`config.mk`:
```
export PLATFORM = asap7
export DESIGN_NAME = uart_rx_fsm
export DESIGN_NICKNAME = d
export VERILOG_FILES = /design/src/rtl/uart_rx_pkg.sv /design/src/rtl/uart_rx_fsm_edge_bit_counter.sv /design/src/rtl/uart_rx_fsm.sv
export SDC_FILE = /design/constraint.sdc
export NUM_CORES = 1
export LEC_CHECK = 0
export BUFFER_PORTS_ARGS = -buffer_cell BUFx4_ASAP7_75t_R
export CORE_ASPECT_RATIO = 0.8
export CORE_MARGIN = 1
export CORE_UTILIZATION = 53
export CORNER = TC
export DETAILED_ROUTE_END_ITERATION = 10
export PLACE_DENSITY = 0.84
export REMOVE_ABC_BUFFERS = 1
export SETUP_SLACK_MARGIN = 10.0
export SYNTH_ARGS = -nofsm -noshare
export SYNTH_HDL_FRONTEND = slang
export SYNTH_SLANG_ARGS = --single-unit
```
`constraint.sdc`:
```
# times in ps, capacitances in fF
create_clock -name CLK -period 330 [get_ports CLK]
set_clock_uncertainty 5 [all_clocks]
set_input_delay 33 -clock CLK [delete_from_list [all_inputs] [get_ports CLK]]
set_output_delay 33 -clock CLK [all_outputs]
set_load 1 [all_outputs]
```
`src/rtl/uart_rx_pkg.sv`:
```
// Shared types and constants for the UART receive frame sequencer.
// Used by uart_rx_fsm and edge_bit_counter.
package uart_rx_pkg;

    localparam int PRESCALE_W = 6;
    localparam int BITCNT_W   = 4;

    localparam logic [PRESCALE_W-1:0] PRESCALE_DEFAULT = 6'd8;

    // Frame-sequencer states. PARITY is only reachable when the parity
    // build option is enabled.
    typedef enum logic [2:0] {
        IDLE,
        START,
        DATA,
        PARITY,
        STOP
    } rx_state_e;

    // Only 8x, 16x and 32x oversampling are supported; anything else
    // falls back to 8x so the bit timing stays well-defined.
    function automatic logic [PRESCALE_W-1:0] legal_prescale(
        input logic [PRESCALE_W-1:0] p
    );
        if ((p == 6'd8) || (p == 6'd16) || (p == 6'd32)) begin
            return p;
        end
        return PRESCALE_DEFAULT;
    endfunction

    // Oversample edge at which the checkers are enabled: just past mid-bit.
    function automatic logic [PRESCALE_W-1:0] sample_edge(
        input logic [PRESCALE_W-1:0] p
    );
        return (p >> 1) + 6'd2;
    endfunction

endpackage

```
`src/rtl/uart_rx_fsm_edge_bit_counter.sv`:
```
// Oversample edge counter and bit counter for the UART receiver.
// edge_cnt runs 0..prescale_q-1 while enabled; bit_cnt advances on every
// end-of-bit. 'clear' has priority and zeroes both counters.
module edge_bit_counter
    import uart_rx_pkg::*;
(
    input  logic                  CLK,
    input  logic                  RST,
    input  logic                  enable,
    input  logic                  clear,
    input  logic [PRESCALE_W-1:0] prescale_q,
    output logic [PRESCALE_W-1:0] edge_cnt,
    output logic [BITCNT_W-1:0]   bit_cnt,
    output logic                  eob
);

    logic [PRESCALE_W-1:0] edge_cnt_q;
    logic [PRESCALE_W-1:0] edge_cnt_d;
    logic [BITCNT_W-1:0]   bit_cnt_q;
    logic [BITCNT_W-1:0]   bit_cnt_d;

    // End-of-bit: last oversample edge of the current bit.
    assign eob = enable && (edge_cnt_q == (prescale_q - 6'd1));

    // Next-count logic: wrap the edge counter at end-of-bit and step the bit index.
    always_comb begin
        edge_cnt_d = edge_cnt_q;
        bit_cnt_d  = bit_cnt_q;
        if (clear) begin
            edge_cnt_d = '0;
            bit_cnt_d  = '0;
        end else if (enable) begin
            if (eob) begin
                edge_cnt_d = '0;
                bit_cnt_d  = bit_cnt_q + 4'd1;
            end else begin
                edge_cnt_d = edge_cnt_q + 6'd1;
            end
        end
    end

    // Counter registers.
    always_ff @(posedge CLK or negedge RST) begin
        if (!RST) begin
            edge_cnt_q <= '0;
            bit_cnt_q  <= '0;
        end else begin
            edge_cnt_q <= edge_cnt_d;
            bit_cnt_q  <= bit_cnt_d;
        end
    end

    assign edge_cnt = edge_cnt_q;
    assign bit_cnt  = bit_cnt_q;

endmodule

```
`src/rtl/uart_rx_fsm.sv`:
```
// UART receive frame sequencer: detects the start edge, times each bit via
// edge_bit_counter, enables the sampler/deserializer/checkers and reports
// frame acceptance (data_valid) or rejection (frame_err) as one-cycle pulses.
// Build option: define UART_RX_PARITY_EN to include the PARITY state and honour
// PAR_EN; otherwise frames never carry a parity bit.
module uart_rx_fsm
    import uart_rx_pkg::*;
#(
    parameter int DATA_WIDTH = 8
)
(
    input  logic                  CLK,
    input  logic                  RST,
    input  logic                  RX_IN,
    input  logic                  PAR_EN,
    input  logic [PRESCALE_W-1:0] Prescale,
    input  logic                  strt_glitch,
    input  logic                  par_err,
    input  logic                  stp_err,
    output logic [PRESCALE_W-1:0] prescale_q,
    output logic [PRESCALE_W-1:0] edge_cnt,
    output logic [BITCNT_W-1:0]   bit_cnt,
    output logic                  dat_samp_en,
    output logic                  deser_en,
    output logic                  strt_chk_en,
    output logic                  par_chk_en,
    output logic                  stp_chk_en,
    output logic                  data_valid,
    output logic                  frame_err
);

    // Bit index of the last data bit (bit 0 is the start bit).
    localparam logic [BITCNT_W-1:0] LAST_DATA_BIT = BITCNT_W'(DATA_WIDTH);

    rx_state_e             state_q;
    rx_state_e             state_d;
    logic [PRESCALE_W-1:0] prescale_d;
    logic                  data_valid_q;
    logic                  data_valid_d;
    logic                  frame_err_q;
    logic                  frame_err_d;

    logic                  cnt_enable;
    logic                  cnt_clear;
    logic                  eob;
    logic                  at_sample;
    logic                  frame_bad;

`ifdef UART_RX_PARITY_EN
    logic                  par_en_q;
    logic                  par_en_d;
    logic                  par_err_q;
    logic                  par_err_d;
`else
    // Parity inputs have no function in this build.
    logic                  unused_parity_inputs;
    assign unused_parity_inputs = PAR_EN ^ par_err;
`endif

    // Counters run in every state except IDLE.
    assign cnt_enable = (state_q != IDLE);

    edge_bit_counter u_edge_bit_counter (
        .CLK        (CLK),
        .RST        (RST),
        .enable     (cnt_enable),
        .clear      (cnt_clear),
        .prescale_q (prescale_q),
        .edge_cnt   (edge_cnt),
        .bit_cnt    (bit_cnt),
        .eob        (eob)
    );

    assign at_sample = (edge_cnt == sample_edge(prescale_q));

`ifdef UART_RX_PARITY_EN
    assign frame_bad = par_err_q || stp_err;
`else
    assign frame_bad = stp_err;
`endif

    // Next-state, frame-start latching, result pulses and enable decode.
    always_comb begin
        state_d      = state_q;
        prescale_d   = prescale_q;
        data_valid_d = 1'b0;
        frame_err_d  = 1'b0;
        cnt_clear    = 1'b0;
        dat_samp_en  = 1'b0;
        deser_en     = 1'b0;
        strt_chk_en  = 1'b0;
        par_chk_en   = 1'b0;
        stp_chk_en   = 1'b0;
`ifdef UART_RX_PARITY_EN
        par_en_d     = par_en_q;
        par_err_d    = par_err_q;
`endif

        case (state_q)
            IDLE: begin
                cnt_clear = 1'b1;
`ifdef UART_RX_PARITY_EN
                par_err_d = 1'b0;
`endif
                if (!RX_IN) begin
                    state_d    = START;
                    prescale_d = legal_prescale(Prescale);
`ifdef UART_RX_PARITY_EN
                    par_en_d   = PAR_EN;
`endif
                end
            end

            START: begin
                dat_samp_en = 1'b1;
                strt_chk_en = at_sample;
                if (eob) begin
                    if (strt_glitch) begin
                        state_d     = IDLE;
                        frame_err_d = 1'b1;
                        cnt_clear   = 1'b1;
                    end else begin
                        state_d = DATA;
                    end
                end
            end

            DATA: begin
                dat_samp_en = 1'b1;
                deser_en    = 1'b1;
                if (eob && (bit_cnt == LAST_DATA_BIT)) begin
`ifdef UART_RX_PARITY_EN
                    state_d = par_en_q ? PARITY : STOP;
`else
                    state_d = STOP;
`endif
                end
            end

`ifdef UART_RX_PARITY_EN
            PARITY: begin
                par_chk_en = at_sample;
                if (eob) begin
                    state_d = STOP;
                    if (par_err) begin
                        par_err_d = 1'b1;
                    end
                end
            end
`endif

            STOP: begin
                stp_chk_en = at_sample;
                if (eob) begin
                    cnt_clear = 1'b1;
                    if (frame_bad) begin
                        frame_err_d = 1'b1;
                    end else begin
                        data_valid_d = 1'b1;
                    end
                    if (!RX_IN) begin
                        // Back-to-back frame: start bit already on the line.
                        state_d    = START;
                        prescale_d = legal_prescale(Prescale);
`ifdef UART_RX_PARITY_EN
                        par_en_d   = PAR_EN;
                        par_err_d  = 1'b0;
`endif
                    end else begin
                        state_d = IDLE;
                    end
                end
            end

            default: begin
                state_d   = IDLE;
                cnt_clear = 1'b1;
            end
        endcase
    end

    // State, latched frame configuration and registered result pulses.
    always_ff @(posedge CLK or negedge RST) begin
        if (!RST) begin
            state_q      <= IDLE;
            prescale_q   <= PRESCALE_DEFAULT;
            data_valid_q <= 1'b0;
            frame_err_q  <= 1'b0;
`ifdef UART_RX_PARITY_EN
            par_en_q     <= 1'b0;
            par_err_q    <= 1'b0;
`endif
        end else begin
            state_q      <= state_d;
            prescale_q   <= prescale_d;
            data_valid_q <= data_valid_d;
            frame_err_q  <= frame_err_d;
`ifdef UART_RX_PARITY_EN
            par_en_q     <= par_en_d;
            par_err_q    <= par_err_d;
`endif
        end
    end

    assign data_valid = data_valid_q;
    assign frame_err  = frame_err_q;

endmodule

```
* Yosys cells after proc, flatten, opt, wreduce, memory -nomap -nowiden *
Cells that the tools add are included.
W data, S select, Z words.

operators by class
  equal/unequal tests = 14
  mux-type cells = 39
  reductions and logical operators = 13
  add/sub/neg operators = 4

operator list
  cell                   count
  $mux W6                9
  $mux W1                18
  $eq A6 B6 Y1           2
  $mux W3                4
  $mux W4                3
  $pmux W3 S4            1
  $pmux W6 S2            1
  $ne A2 B2 Y1 const B   5
  $reduce_and A4 Y1      2
  $add A5 B2 Y6 const B  1
  $add A6 B1 Y6 const B  1
  $eq A6 B4 Y1 const B   1
  $eq A6 B5 Y1 const B   1
  $eq A6 B6 Y1 const B   1
  $reduce_bool A2 Y1     3
  $sub A6 B1 Y6 const B  1
  $add A4 B1 Y4 const B  1
  $eq A4 B4 Y1 const B   1
  $eq A3 B1 Y1 const B   1
  $eq A3 B2 Y1 const B   1
  $eq A3 B3 Y1 const B   1
  $logic_not A3 Y1       1
  $pmux W1 S3            1
  $reduce_bool A3 Y1     1
  6 further kinds        8

word-level totals
  logic and storage cells = 76
  bits in registers = 21
  output and inout bits = 23
  input bits = 13

* Longest topological paths before layout *
Gate-level depths: netlist of run 1.

  depth after elaboration = 11
  mapped depth = 7
  depth with buffers taken out = 5

* Modules after synthesis *
Synthesis of run 1 repeated with hierarchy kept, for this count alone.

unflattened totals
  cells, all modules = 148
  area total of the unflattened synthesis = 19.056 um^2

modules (own cells, without submodules)
  module            instances  cells each  area each (um^2)
  edge_bit_counter  1          77          10.527
  uart_rx_fsm       1          71          8.529

* Worst setup path after synthesis of run 1 *
Ideal clock, no wire load.

  path type = reg2reg
  start = register u_edge_bit_counter.edge_cnt_q[0], in the netlist u_edge_bit_counter.edge_cnt[0]
  end = register u_edge_bit_counter.bit_cnt_q[1], in the netlist u_edge_bit_counter.bit_cnt[1]
  path buffers = 1
  period minus slack after synthesis = 281.5 ps
  stages on the path, launching flop included = 7
  library setup time = 20.2 ps
  path slack = 48.5 ps
  arrival time = 256.4 ps
  path through = DFFASRHQNx1 > OR3x2 > OR3x2 > NOR3x2 > BUFx6f > AO21x1 > AND3x2

between the ends
  word-level cells in the longest chain between the ends = 6
  elaborated cells on any way between the ends = 9

ends and longest elaborated chain
  element                       line                                    RTL
  start, declared               uart_rx_fsm_edge_bit_counter.sv:17      logic [PRESCALE_W-1:0] edge_cnt_q;
  start signal, assigned        uart_rx_fsm_edge_bit_counter.sv:48      edge_cnt_q <= edge_cnt_d;
  $eq A6 B6 Y1 (*)              uart_rx_fsm_edge_bit_counter.sv:23      assign eob = enable && (edge_cnt_q == (prescale_q - 6'd1));
  $logic_and A1 B1 Y1 (*)       uart_rx_fsm_edge_bit_counter.sv:23
  $mux W1 (on tied branches)    uart_rx_fsm.sv:154, uart_rx_fsm.sv:117
  $pmux W1 S3                   uart_rx_fsm.sv:99                       case (state_q)
  $reduce_bool A2 Y1 (no line)  --
  $reduce_and A2 Y1 (no line)   --
  end signal, assigned          uart_rx_fsm_edge_bit_counter.sv:49      bit_cnt_q <= bit_cnt_d;
  end, declared                 uart_rx_fsm_edge_bit_counter.sv:19      logic [BITCNT_W-1:0] bit_cnt_q;

Mark *: on every way between the ends. The rest lies on a longest branch, timed or not.
A chain may end at the register's enable or synchronous reset.

* Worst setup path in the final report of run 1 *
  start = register u_edge_bit_counter.edge_cnt_q[4], in the netlist u_edge_bit_counter.edge_cnt[4]
  end = output stp_chk_en

between the ends
  word-level cells in the longest chain between the ends = 2

ends and longest elaborated chain
  element        line               RTL
  $eq A6 B6 Y1   uart_rx_fsm.sv:74  assign at_sample = (edge_cnt == sample_edge(prescale_q));
  $mux W1        uart_rx_fsm.sv:99
  end, declared  uart_rx_fsm.sv:27  output logic stp_chk_en,

Every way passes these cells.

==> flow_metrics.env, run 1 <==
export IMPL_nets=199
export IMPL_min_period_ps=313
export IMPL_min_delay_start="stp_err"
export IMPL_rsz0062_at_grt="false"
export IMPL_design_area_sq_um=23.1
export IMPL_drive_gt1_share_pct=43.2
export IMPL_synth_ff_type="DFFASRHQNx1"
export IMPL_wl_per_cell_um=1.54
export IMPL_area_delta_synth_final_pct=28.8
export IMPL_ios=36
export IMPL_firstDrtPassIters=2
export IMPL_finalWirelength_um=340
export IMPL_drc=0
export IMPL_first_global_vias=1283
export IMPL_finalCritPeriodShare_pct=95.0
export IMPL_whs_ps=9.29
export IMPL_synthCells=133
export IMPL_whs_path_depth=3
export IMPL_seq_area_sq_um=6.82
export IMPL_p_seq_share_pct=27.6
export IMPL_cp_max_fo=5
export IMPL_vias=1288
export IMPL_dpl_instance_area_sq_um=22.4
export IMPL_status="finished, final reports clean"
export IMPL_worstPathArrival_ps=275
export IMPL_p_per_area_mw_per_mm2=11400
export IMPL_cts_buffers=3
export IMPL_internal_power_w=0.000157
export IMPL_worstSetupPathType="reg2out"
export IMPL_min_to="data_valid$_DFF_PN0_"
export IMPL_clk_pin_slew_ps=31
export IMPL_synth_seq_cells=18
export IMPL_tightestPinTransition_ps=75.2
export IMPL_cts_setup_buffers=0
export IMPL_nFillCells=168
export IMPL_cts_buffer_depth=2
export IMPL_crit_chain="XNOR2x2 -> AND4x1 -> AND3x1 -> AND2x2 -> BUFx4"
export IMPL_wl_m3_um=172
export IMPL_leakage_nw=18.9
export IMPL_m2Wirelength_um=111
export IMPL_syn_avg_cell_area_sq_um=0.135
export IMPL_die_h_um=7.20
export IMPL_io_buffers=29
export IMPL_die_width_um=8.50
export IMPL_multi_input_area_sq_um=9.21
export IMPL_critPathBufInv=1
export IMPL_reg2reg_setup_slack_ps=25
export IMPL_start_util_pct=57.3
export IMPL_r2r_start="prescale_q[3]$_DFFE_PN1P_"
export IMPL_clock_latency_ps=46
export IMPL_num_antenna_cells=0
export IMPL_hold_path_class="in2reg"
export IMPL_grt_pass1_wl_um=564
export IMPL_grt_max_degree=18
export IMPL_seq_area_frac_synth_pct=38.1
export IMPL_cts_tree="done"
export IMPL_core_area_sq_um=31.2
export IMPL_required_ps=292
export IMPL_cts_max_level=1
export IMPL_ir_drop_mv=3.06
export IMPL_antenna_left=0
export IMPL_end_kind="output port"
export IMPL_hold_viol=0
export IMPL_dp_hpwl_um=270
export IMPL_grt_ovfl_total=0
export IMPL_reg2regPathDepth=5
export IMPL_cts_root_buf="BUFx2"
export IMPL_max_cap_viol_count=0
export IMPL_power_switching_w=0.000106
export IMPL_wl_m4_um=41
export IMPL_dieArea_sq_um=61.1
export IMPL_place_gp_congestion=0.492
export IMPL_timing_fmax_ghz=3.19
export IMPL_combPwrFrac_pct=57.2
export IMPL_setup_tns_ps=0
export IMPL_worst_setup_path_start_kind="flip-flop"
export IMPL_drtIter0Drc=6
export IMPL_maxSlewViolCount=0
export IMPL_synth_async_sr_flop_share_pct=100
export IMPL_track_usage_pct=7.48
export IMPL_setup_viol_count_final=0
export IMPL_relSlewSlack_pct=76.5
export IMPL_synth_cell_area_sq_um=17.9
export IMPL_clock_sinks=18
export IMPL_path_delay_family="flip-flops"
export IMPL_r2r_end="u_edge_bit_counter.edge_cnt[4]$_DFF_PN0_"
export IMPL_crit_slowest_cell="DFFASRHQNx1"
export IMPL_viasPerCell=5.83
export IMPL_max_stage_delay_ps=87
export IMPL_yosys_warnings=1
export IMPL_swShare_pct=40.3
export IMPL_clockPowerShare_pct=15.2
export IMPL_post_synth_num_cell_types=31
export IMPL_num_rows=18
cells in the mapped netlist, types with 3 or more instances:
| cell | number | area [sq um] |
|---|---|---|
| XNOR2x2 | 11 | 1.76 |
| AND3x1 | 6 | 0.525 |
| OR4x1 | 3 | 0.306 |
| NOR2x1 | 7 | 0.612 |
| AOI21x1 | 3 | 0.350 |
| AND2x2 | 12 | 1.05 |
| OR3x1 | 5 | 0.437 |
| NAND2x1 | 4 | 0.350 |
| DFFASRHQNx1 | 18 | 6.82 |
| OA211x2 | 5 | 0.583 |
| AO21x1 | 3 | 0.262 |
| OAI21x1 | 3 | 0.350 |
| BUFx2 | 6 | 0.437 |
| INVx1 | 23 | 1.01 |
how the worst max path moves through the flow:
stage                                                   startpoint                                        end  slack [ps]  depth (start not counted)
after floorplan                             state_q[2]$_DFFE_PN0P_  u_edge_bit_counter.bit_cnt[2]$_DFFE_PN0P_          40                          5
after global placement                   prescale_q[3]$_DFFE_PN1P_   u_edge_bit_counter.edge_cnt[4]$_DFF_PN0_          37                          5
after detailed placement                 prescale_q[3]$_DFFE_PN1P_   u_edge_bit_counter.edge_cnt[4]$_DFF_PN0_          33                          5
after CTS                 u_edge_bit_counter.edge_cnt[4]$_DFF_PN0_                                strt_chk_en          17                          5
after global routing      u_edge_bit_counter.edge_cnt[4]$_DFF_PN0_                                 stp_chk_en          11                          5
final                     u_edge_bit_counter.edge_cnt[4]$_DFF_PN0_                                 stp_chk_en          17                          5
layer usage:
layer | part of all wire, % | global-route usage, % | vias up
M1 | - | - | 499
M4 | 12 | 3.23 | 16
M7 | 0 | 0 | -
M3 | 51 | 15.6 | 71
M6 | 0 | 0 | 0
M5 | 4.4 | 3.09 | 0
M2 | 33 | 14.8 | 702
sequential cells by signal, indices dropped and copies added, names as in the netlist:
| signal | cells |
|---|---|
| u_edge_bit_counter.edge_cnt | 6 |
| frame_err | 1 |
| u_edge_bit_counter.bit_cnt | 4 |
| state_q | 3 |
| prescale_q | 3 |
| data_valid | 1 |
worst register-to-register path, delay by kind of cell, from the launching register on:
family / cells / stage delay (ps)
flip-flops: 1 / 94
AND/OR/NAND/NOR: 4 / 151
XOR/XNOR: 1 / 38
per-stage QoR:
stage,utilization [%],std cells,setup slack [ps],total power (W)
3_3_place_gp,71.6,213,37.4,0.000220
2_1_floorplan,-,144,40.1,0.000181
5_1_grt,73.8,221,11.4,0.000273
4_1_cts,73.8,221,17.0,0.000263
6_report,73.8,221,16.6,0.000263
3_5_place_dp,71.6,213,33.1,0.000223
power by group through the flow:
stage | registers, W | logic [W] | clock network, W
floorplan | 0.0000782 | 0.000103 | 0
global placement | 0.0000736 | 0.000147 | 0
detailed placement | 0.0000740 | 0.000149 | 0
CTS | 0.0000725 | 0.000151 | 0.0000397
global route | 0.0000733 | 0.000158 | 0.0000418
finish | 0.0000726 | 0.000151 | 0.0000400
layout by cell type (no fill, tap or decap), types with 3 or more instances in the layout:
| master | instances |
|---|---|
| BUFx3 | 4 |
| XNOR2x2 | 11 |
| AND3x1 | 6 |
| BUFx2 | 7 |
| INVx1 | 23 |
| OA211x2 | 5 |
| TIEHIx1 | 18 |
| OR3x1 | 5 |
| AND2x2 | 12 |
| AOI21x1 | 3 |
| OR4x1 | 3 |
| DFFASRHQNx1 | 18 |
| AO21x1 | 3 |
| OAI21x1 | 3 |
| TIELOx1 | 4 |
| NAND2x1 | 4 |
| NOR2x1 | 7 |
| BUFx4 | 29 |
cells by family (layout without fill, tap and decap cells):
group / Yosys count / in the layout / share of synthesized area [%]
and+or+nand+nor: 48 / 48 / 26.0
buffers and inverters: 32 / 64 / 9.86
AOI/OAI and AO/OA: 18 / 18 / 11.9
DFF: 18 / 18 / 38.1
xor gates and xnor gates: 15 / 15 / 13.6
other: 2 / 22 / 0.489
final cells by class:
| class | count | area share (%) |
|---|---|---|
| Tap cell | 36 | 4.55 |
| Tie cell | 22 | 4.17 |
| Inverter | 23 | 4.36 |
| Sequential cell | 18 | 29.6 |
| Timing Repair Buffer | 37 | 15.6 |
| Multi-Input combinational cell | 81 | 40.0 |
| Clock buffer | 4 | 1.71 |
repair_timing:
action | CTS | global route
hold buffers | 4 | 0
hold endpoints to repair | 18 | 0
resized for setup | 0 | 0
Power figures use the tool's default switching activity.
==> run 2, diff against run 1 <==
==> constraint.sdc (replaced) <==
# times in ps, capacitances in fF
create_clock -name CLK -period 330 [get_ports CLK]
set_clock_uncertainty 5 [all_clocks]
set_input_delay 16.5 -clock CLK [delete_from_list [all_inputs] [get_ports CLK]]
set_output_delay 16.5 -clock CLK [all_outputs]
set_load 1 [all_outputs]
==> run 2 against run 1 <==
Die area stayed put. Wire length is 1.8% lower. Setup slack better by 8.8 ps. Global-route usage hardly changed. Sequential share of layout area is 0.094 points higher. Clock power is 1% higher. Total power is 0.25% lower. Maximum frequency is 2.9% higher. Via count is 2.0% lower. Critical path type is now reg2reg. Critical endpoint is now u_edge_bit_counter.edge_cnt[4]$_DFF_PN0_. Largest cell class unchanged.
==> flow_metrics.env, run 2 (synthesis results as in run 1) <==
export IMPL_status="finished, final reports clean"
export IMPL_m2Wirelength_um=116
export IMPL_cts_buffers=3
export IMPL_die_h_um=7.20
export IMPL_num_rows=18
export IMPL_cp_max_fo=15
export IMPL_num_antenna_cells=0
export IMPL_drive_gt1_share_pct=42.9
export IMPL_nets=198
export IMPL_worstPathArrival_ps=329
export IMPL_tightestPinTransition_ps=79.9
export IMPL_dieArea_sq_um=61.1
export IMPL_leakage_nw=18.9
export IMPL_end_kind="flip-flop"
export IMPL_clock_latency_ps=47
export IMPL_first_global_vias=1297
export IMPL_reg2regPathDepth=5
export IMPL_clk_pin_slew_ps=34
export IMPL_timing_fmax_ghz=3.28
export IMPL_drtIter0Drc=5
export IMPL_worstSetupPathType="reg2reg"
export IMPL_clock_sinks=18
export IMPL_track_usage_pct=7.53
export IMPL_worst_setup_path_start_kind="flip-flop"
export IMPL_vias=1262
export IMPL_viasPerCell=5.74
export IMPL_cts_max_level=1
export IMPL_max_stage_delay_ps=94
export IMPL_ir_drop_mv=3.89
export IMPL_start_util_pct=57.3
export IMPL_firstDrtPassIters=2
export IMPL_ios=36
export IMPL_crit_slowest_cell="DFFASRHQNx1"
export IMPL_grt_pass1_wl_um=567
export IMPL_rsz0062_at_grt="false"
export IMPL_cts_resized=0
export IMPL_drc=0
export IMPL_design_area_sq_um=23.0
export IMPL_cts_root_buf="BUFx2"
export IMPL_wl_m3_um=165
export IMPL_swShare_pct=40.2
export IMPL_cts_hold_buf=3
export IMPL_setup_viol_count_final=0
export IMPL_crit_chain="XNOR2x1 -> XNOR2x2 -> NOR3x2 -> NOR2x1 -> AND3x1"
export IMPL_largest_reg_flops=6
export IMPL_relSlewSlack_pct=75.0
export IMPL_wl_per_cell_um=1.52
export IMPL_dp_hpwl_um=271
export IMPL_layout_commonest_cell="BUFx4"
export IMPL_internal_power_w=0.000157
export IMPL_dpl_instance_area_sq_um=22.4
export IMPL_clockPowerShare_pct=15.4
export IMPL_grt_ovfl_total=0
export IMPL_maxSlewViolCount=0
export IMPL_cts_tree="done"
export IMPL_io_buffers=29
export IMPL_finalWirelength_um=334
export IMPL_place_gp_congestion=0.493
export IMPL_required_ps=355
export IMPL_finalCritPeriodShare_pct=92.3
export IMPL_min_period_ps=305
export IMPL_cts_setup_buffers=0
export IMPL_top_layer_used="M5"
export IMPL_hold_viol=0
export IMPL_max_cap_viol_count=0
export IMPL_hold_path_class="in2async"
export IMPL_combPwrFrac_pct=57.0
export IMPL_setup_tns_ps=0
export IMPL_antenna_left=0
export IMPL_cts_buffer_depth=2
export IMPL_area_delta_synth_final_pct=28.4
export IMPL_p_per_area_mw_per_mm2=11400
export IMPL_power_switching_w=0.000106
export IMPL_p_seq_share_pct=27.6
export IMPL_layout_common_cells="BUFx4 (29), INVx1 (23), DFFASRHQNx1 (18), TIEHIx1 (18), AND2x2 (12)"
export IMPL_die_width_um=8.50
export IMPL_wl_m4_um=34
export IMPL_core_area_sq_um=31.2
export IMPL_grt_max_degree=19
==> run 2: cell types whose count changed in the layout (fill, tap and decap cells not counted), sizes merged <==
cell,previous run,this run
BUF,41,40
==> run 2: per-stage QoR <==
step | instances | util (%) | setup WS, ps | total power, W | hold slack (ps)
3_5_place_dp | 213 | 71.6 | 32.1 | 0.000223 | 20.4
6_report | 220 | 73.6 | 25.5 | 0.000263 | 3.15
5_1_grt | 220 | 73.6 | 18.5 | 0.000273 | 4.66
4_1_cts | 220 | 73.6 | 27.4 | 0.000263 | 5.27
3_3_place_gp | 213 | 71.6 | 37.6 | 0.000220 | 20.1
2_1_floorplan | 144 | - | 40.1 | 0.000181 | -15.2
==> run 2: layout make-up <==
cell class	count	area, sq um
tie cells	22	0.962
well taps	36	1.05
inverters	23	1.01
repair buffers	36	3.53
multi-input cells	81	9.21
flip-flops and latches	18	6.82
clock buffers	4	0.394
fillers	163	8.25
==> run 2: final timing paths <==
kind	startpoint	end	slack (ps)
hold reg to reg	prescale_q[5]$_DFFE_PN0P_	prescale_q[5]$_DFFE_PN0P_	66
setup / recovery	prescale_q[3]$_DFFE_PN1P_	u_edge_bit_counter.edge_cnt[4]$_DFF_PN0_	25
min in group CLK	stp_err	data_valid$_DFF_PN0_	5
max in group asynchronous	RST	prescale_q[3]$_DFFE_PN1P_	271
setup reg to reg	prescale_q[3]$_DFFE_PN1P_	u_edge_bit_counter.edge_cnt[4]$_DFF_PN0_	25
hold / removal	RST	u_edge_bit_counter.edge_cnt[5]$_DFF_PN0_	3
==> run 2: layer usage <==
| metal | up-vias | GRT usage, % |
|---|---|---|
| M1 | 497 | - |
| M2 | 684 | 14.5 |
| M3 | 66 | 15.3 |
| M4 | 15 | 3.02 |
| M5 | 0 | 4.26 |
| M6 | 0 | 0 |
| M7 | - | 0 |
==> run 2: worst max-delay path, delay by kind of cell (launching register included) <==
family,cells,cell delay (ps)
and+or+nand+nor,3,108
xor gates and xnor gates,2,76
DFF,1,94
==> run 2: power by group through the flow <==
stage / registers [W] / logic (W) / clock network, W
after floorplan: 0.0000782 / 0.000103 / 0
after global placement: 0.0000736 / 0.000147 / 0
after detailed placement: 0.0000740 / 0.000149 / 0
after CTS: 0.0000724 / 0.000150 / 0.0000403
after global routing: 0.0000734 / 0.000157 / 0.0000423
final: 0.0000724 / 0.000150 / 0.0000406
==> run 3, diff against run 2 <==
--- a/config.mk
+++ b/config.mk
@@ -7,13 +7,14 @@
 export LEC_CHECK = 0
 export BUFFER_PORTS_ARGS = -buffer_cell BUFx4_ASAP7_75t_R
 export CORE_ASPECT_RATIO = 0.8
-export CORE_MARGIN = 1
+export CORE_MARGIN = 1.5
 export CORE_UTILIZATION = 53
 export CORNER = TC
 export DETAILED_ROUTE_END_ITERATION = 10
 export PLACE_DENSITY = 0.84
 export REMOVE_ABC_BUFFERS = 1
 export SETUP_SLACK_MARGIN = 10.0
+export SKIP_LAST_GASP = 1
 export SYNTH_ARGS = -nofsm -noshare
 export SYNTH_HDL_FRONTEND = slang
 export SYNTH_SLANG_ARGS = --single-unit
==> run 3 against run 2 <==
Non-clock buffer count up 1. Total power down 3.8%. Cell area down 0.38%. Cell count did not move. Wire length is 2.7% higher. Setup slack improved by 5.2 ps. Core utilization is 0.89 points lower. Sequential share of layout area up 0.11 points. Die area increased by 27%. Clock power fell by 28%. Maximum frequency increased by 1.7%. Critical endpoint unchanged. Highest routed layer unchanged.
==> flow_metrics.env, run 3 (synthesis results as in run 1) <==
export IMPL_cts_hold_buf=3
export IMPL_crit_chain="XNOR2x1 -> XNOR2x2 -> NOR3x2 -> NOR2x1 -> AND3x1"
export IMPL_dp_hpwl_um=277
export IMPL_cts_resized=0
export IMPL_rsz0062_at_grt="false"
export IMPL_grt_max_degree=19
export IMPL_clk_pin_slew_ps=32
export IMPL_max_cap_viol_count=0
export IMPL_first_global_vias=1247
export IMPL_worstSetupPathType="reg2reg"
export IMPL_design_area_sq_um=22.9
export IMPL_wl_per_cell_um=1.56
export IMPL_nets=199
export IMPL_grt_pass1_wl_um=575
export IMPL_relSlewSlack_pct=74.9
export IMPL_largest_reg_flops=6
export IMPL_num_antenna_cells=0
export IMPL_crit_slowest_cell="DFFASRHQNx1"
export IMPL_p_seq_share_pct=28.7
export IMPL_layout_commonest_cell="BUFx4"
export IMPL_hold_viol=0
export IMPL_io_buffers=29
export IMPL_drc=0
export IMPL_cts_max_level=1
export IMPL_setup_tns_ps=0
export IMPL_max_stage_delay_ps=93
export IMPL_drive_gt1_share_pct=42.9
export IMPL_worst_setup_path_start_kind="flip-flop"
export IMPL_place_gp_congestion=0.488
export IMPL_antenna_left=0
export IMPL_dpl_instance_area_sq_um=22.5
export IMPL_timing_fmax_ghz=3.34
export IMPL_required_ps=356
export IMPL_hold_path_class="in2reg"
export IMPL_cts_setup_buffers=0
export IMPL_viasPerCell=5.80
export IMPL_power_switching_w=0.000105
export IMPL_ir_drop_mv=3.43
export IMPL_combPwrFrac_pct=59.7
export IMPL_maxSlewViolCount=0
export IMPL_firstDrtPassIters=2
export IMPL_cts_buffers=3
export IMPL_track_usage_pct=5.72
export IMPL_vias=1277
export IMPL_leakage_nw=18.8
export IMPL_clock_sinks=18
export IMPL_grt_ovfl_total=0
export IMPL_clock_latency_ps=46
export IMPL_min_period_ps=299
export IMPL_die_h_um=8.20
export IMPL_internal_power_w=0.000147
export IMPL_finalWirelength_um=343
export IMPL_reg2reg_setup_slack_ps=31
export IMPL_dieArea_sq_um=77.8
export IMPL_cp_max_fo=15
export IMPL_finalCritPeriodShare_pct=90.7
export IMPL_core_area_sq_um=31.5
export IMPL_num_rows=18
export IMPL_path_delay_family="simple AND/OR/NAND/NOR gates"
export IMPL_start_util_pct=56.8
export IMPL_drtIter0Drc=12
export IMPL_p_per_area_mw_per_mm2=11000
export IMPL_swShare_pct=41.8
export IMPL_area_delta_synth_final_pct=28.0
export IMPL_status="finished, final reports clean"
export IMPL_worstPathArrival_ps=326
export IMPL_cts_root_buf="BUFx2"
export IMPL_cts_tree="done"
export IMPL_cts_buffer_depth=2
export IMPL_tightestPinTransition_ps=80.3
export IMPL_end_kind="flip-flop"
export IMPL_ios=36
export IMPL_layout_common_cells="BUFx4 (29), INVx1 (23), DFFASRHQNx1 (18), TIEHIx1 (18), AND2x2 (12)"
export IMPL_setup_viol_count_final=0
export IMPL_critPathBufInv=0
export IMPL_die_width_um=9.50
export IMPL_clockPowerShare_pct=11.6
run 3: cell types whose count changed in the layout (fill, tap and decap cells not counted):
cell and delta:
BUFx8 -1, BUFx3 +1
run 3: power groups by stage:
stage / clock [W] / combinational [W] / sequential [W]
after detailed placement: 0 / 0.000150 / 0.0000739
after global routing: 0.0000316 / 0.000158 / 0.0000733
after floorplan: 0 / 0.000103 / 0.0000782
after global placement: 0 / 0.000148 / 0.0000733
final: 0.0000294 / 0.000151 / 0.0000724
after CTS: 0.0000293 / 0.000151 / 0.0000724
run 3: area by class of cell:
type,count,area [sq um]
well taps,36,1.05
multi-input cells,81,9.21
flip-flops and latches,18,6.82
tie cells,22,0.962
inverters,23,1.01
fillers,195,8.60
clock buffers,3,0.219
repair buffers,37,3.62
run 3: worst register-to-register path: cells and delay by family (launching register included):
| family | cells | stage delay (ps) |
|---|---|---|
| simple gates | 3 | 112 |
| flops | 1 | 93 |
| xor+xnor | 2 | 76 |
run 3: path summary, 6_finish.rpt:
kind | startpoint | to | depth (start not counted)
worst max-delay path | prescale_q[3]$_DFFE_PN1P_ | u_edge_bit_counter.edge_cnt[4]$_DFF_PN0_ | 5
worst min-delay path | stp_err | data_valid$_DFF_PN0_ | 4
worst max register to register | prescale_q[3]$_DFFE_PN1P_ | u_edge_bit_counter.edge_cnt[4]$_DFF_PN0_ | 5
worst min register to register | prescale_q[5]$_DFFE_PN0P_ | prescale_q[5]$_DFFE_PN0P_ | 1
max in group asynchronous | RST | prescale_q[3]$_DFFE_PN1P_ | 3
min in group asynchronous | RST | u_edge_bit_counter.bit_cnt[3]$_DFFE_PN0P_ | 3
run 3: per-layer routing:
layer,up-vias,routed length [um],track usage (%)
M3,67,158,10.8
M2,693,129,12.1
M6,0,0,0
M4,19,38,2.74
M5,0,16,2.50
M7,-,0,0
M1,498,-,-
run 3: metrics by stage:
stage	power, W	setup WS (ps)	hold WS [ps]	util [%]	std cells
after detailed placement	0.000224	32.4	20.7	71.3	214
after global placement	0.000222	37.0	20.6	71.3	214
after floorplan	0.000181	40.1	-15.2	-	144
after global routing	0.000263	20.6	5.52	72.7	220
final	0.000253	30.7	6.65	72.7	220
after CTS	0.000253	30.3	6.98	72.7	220
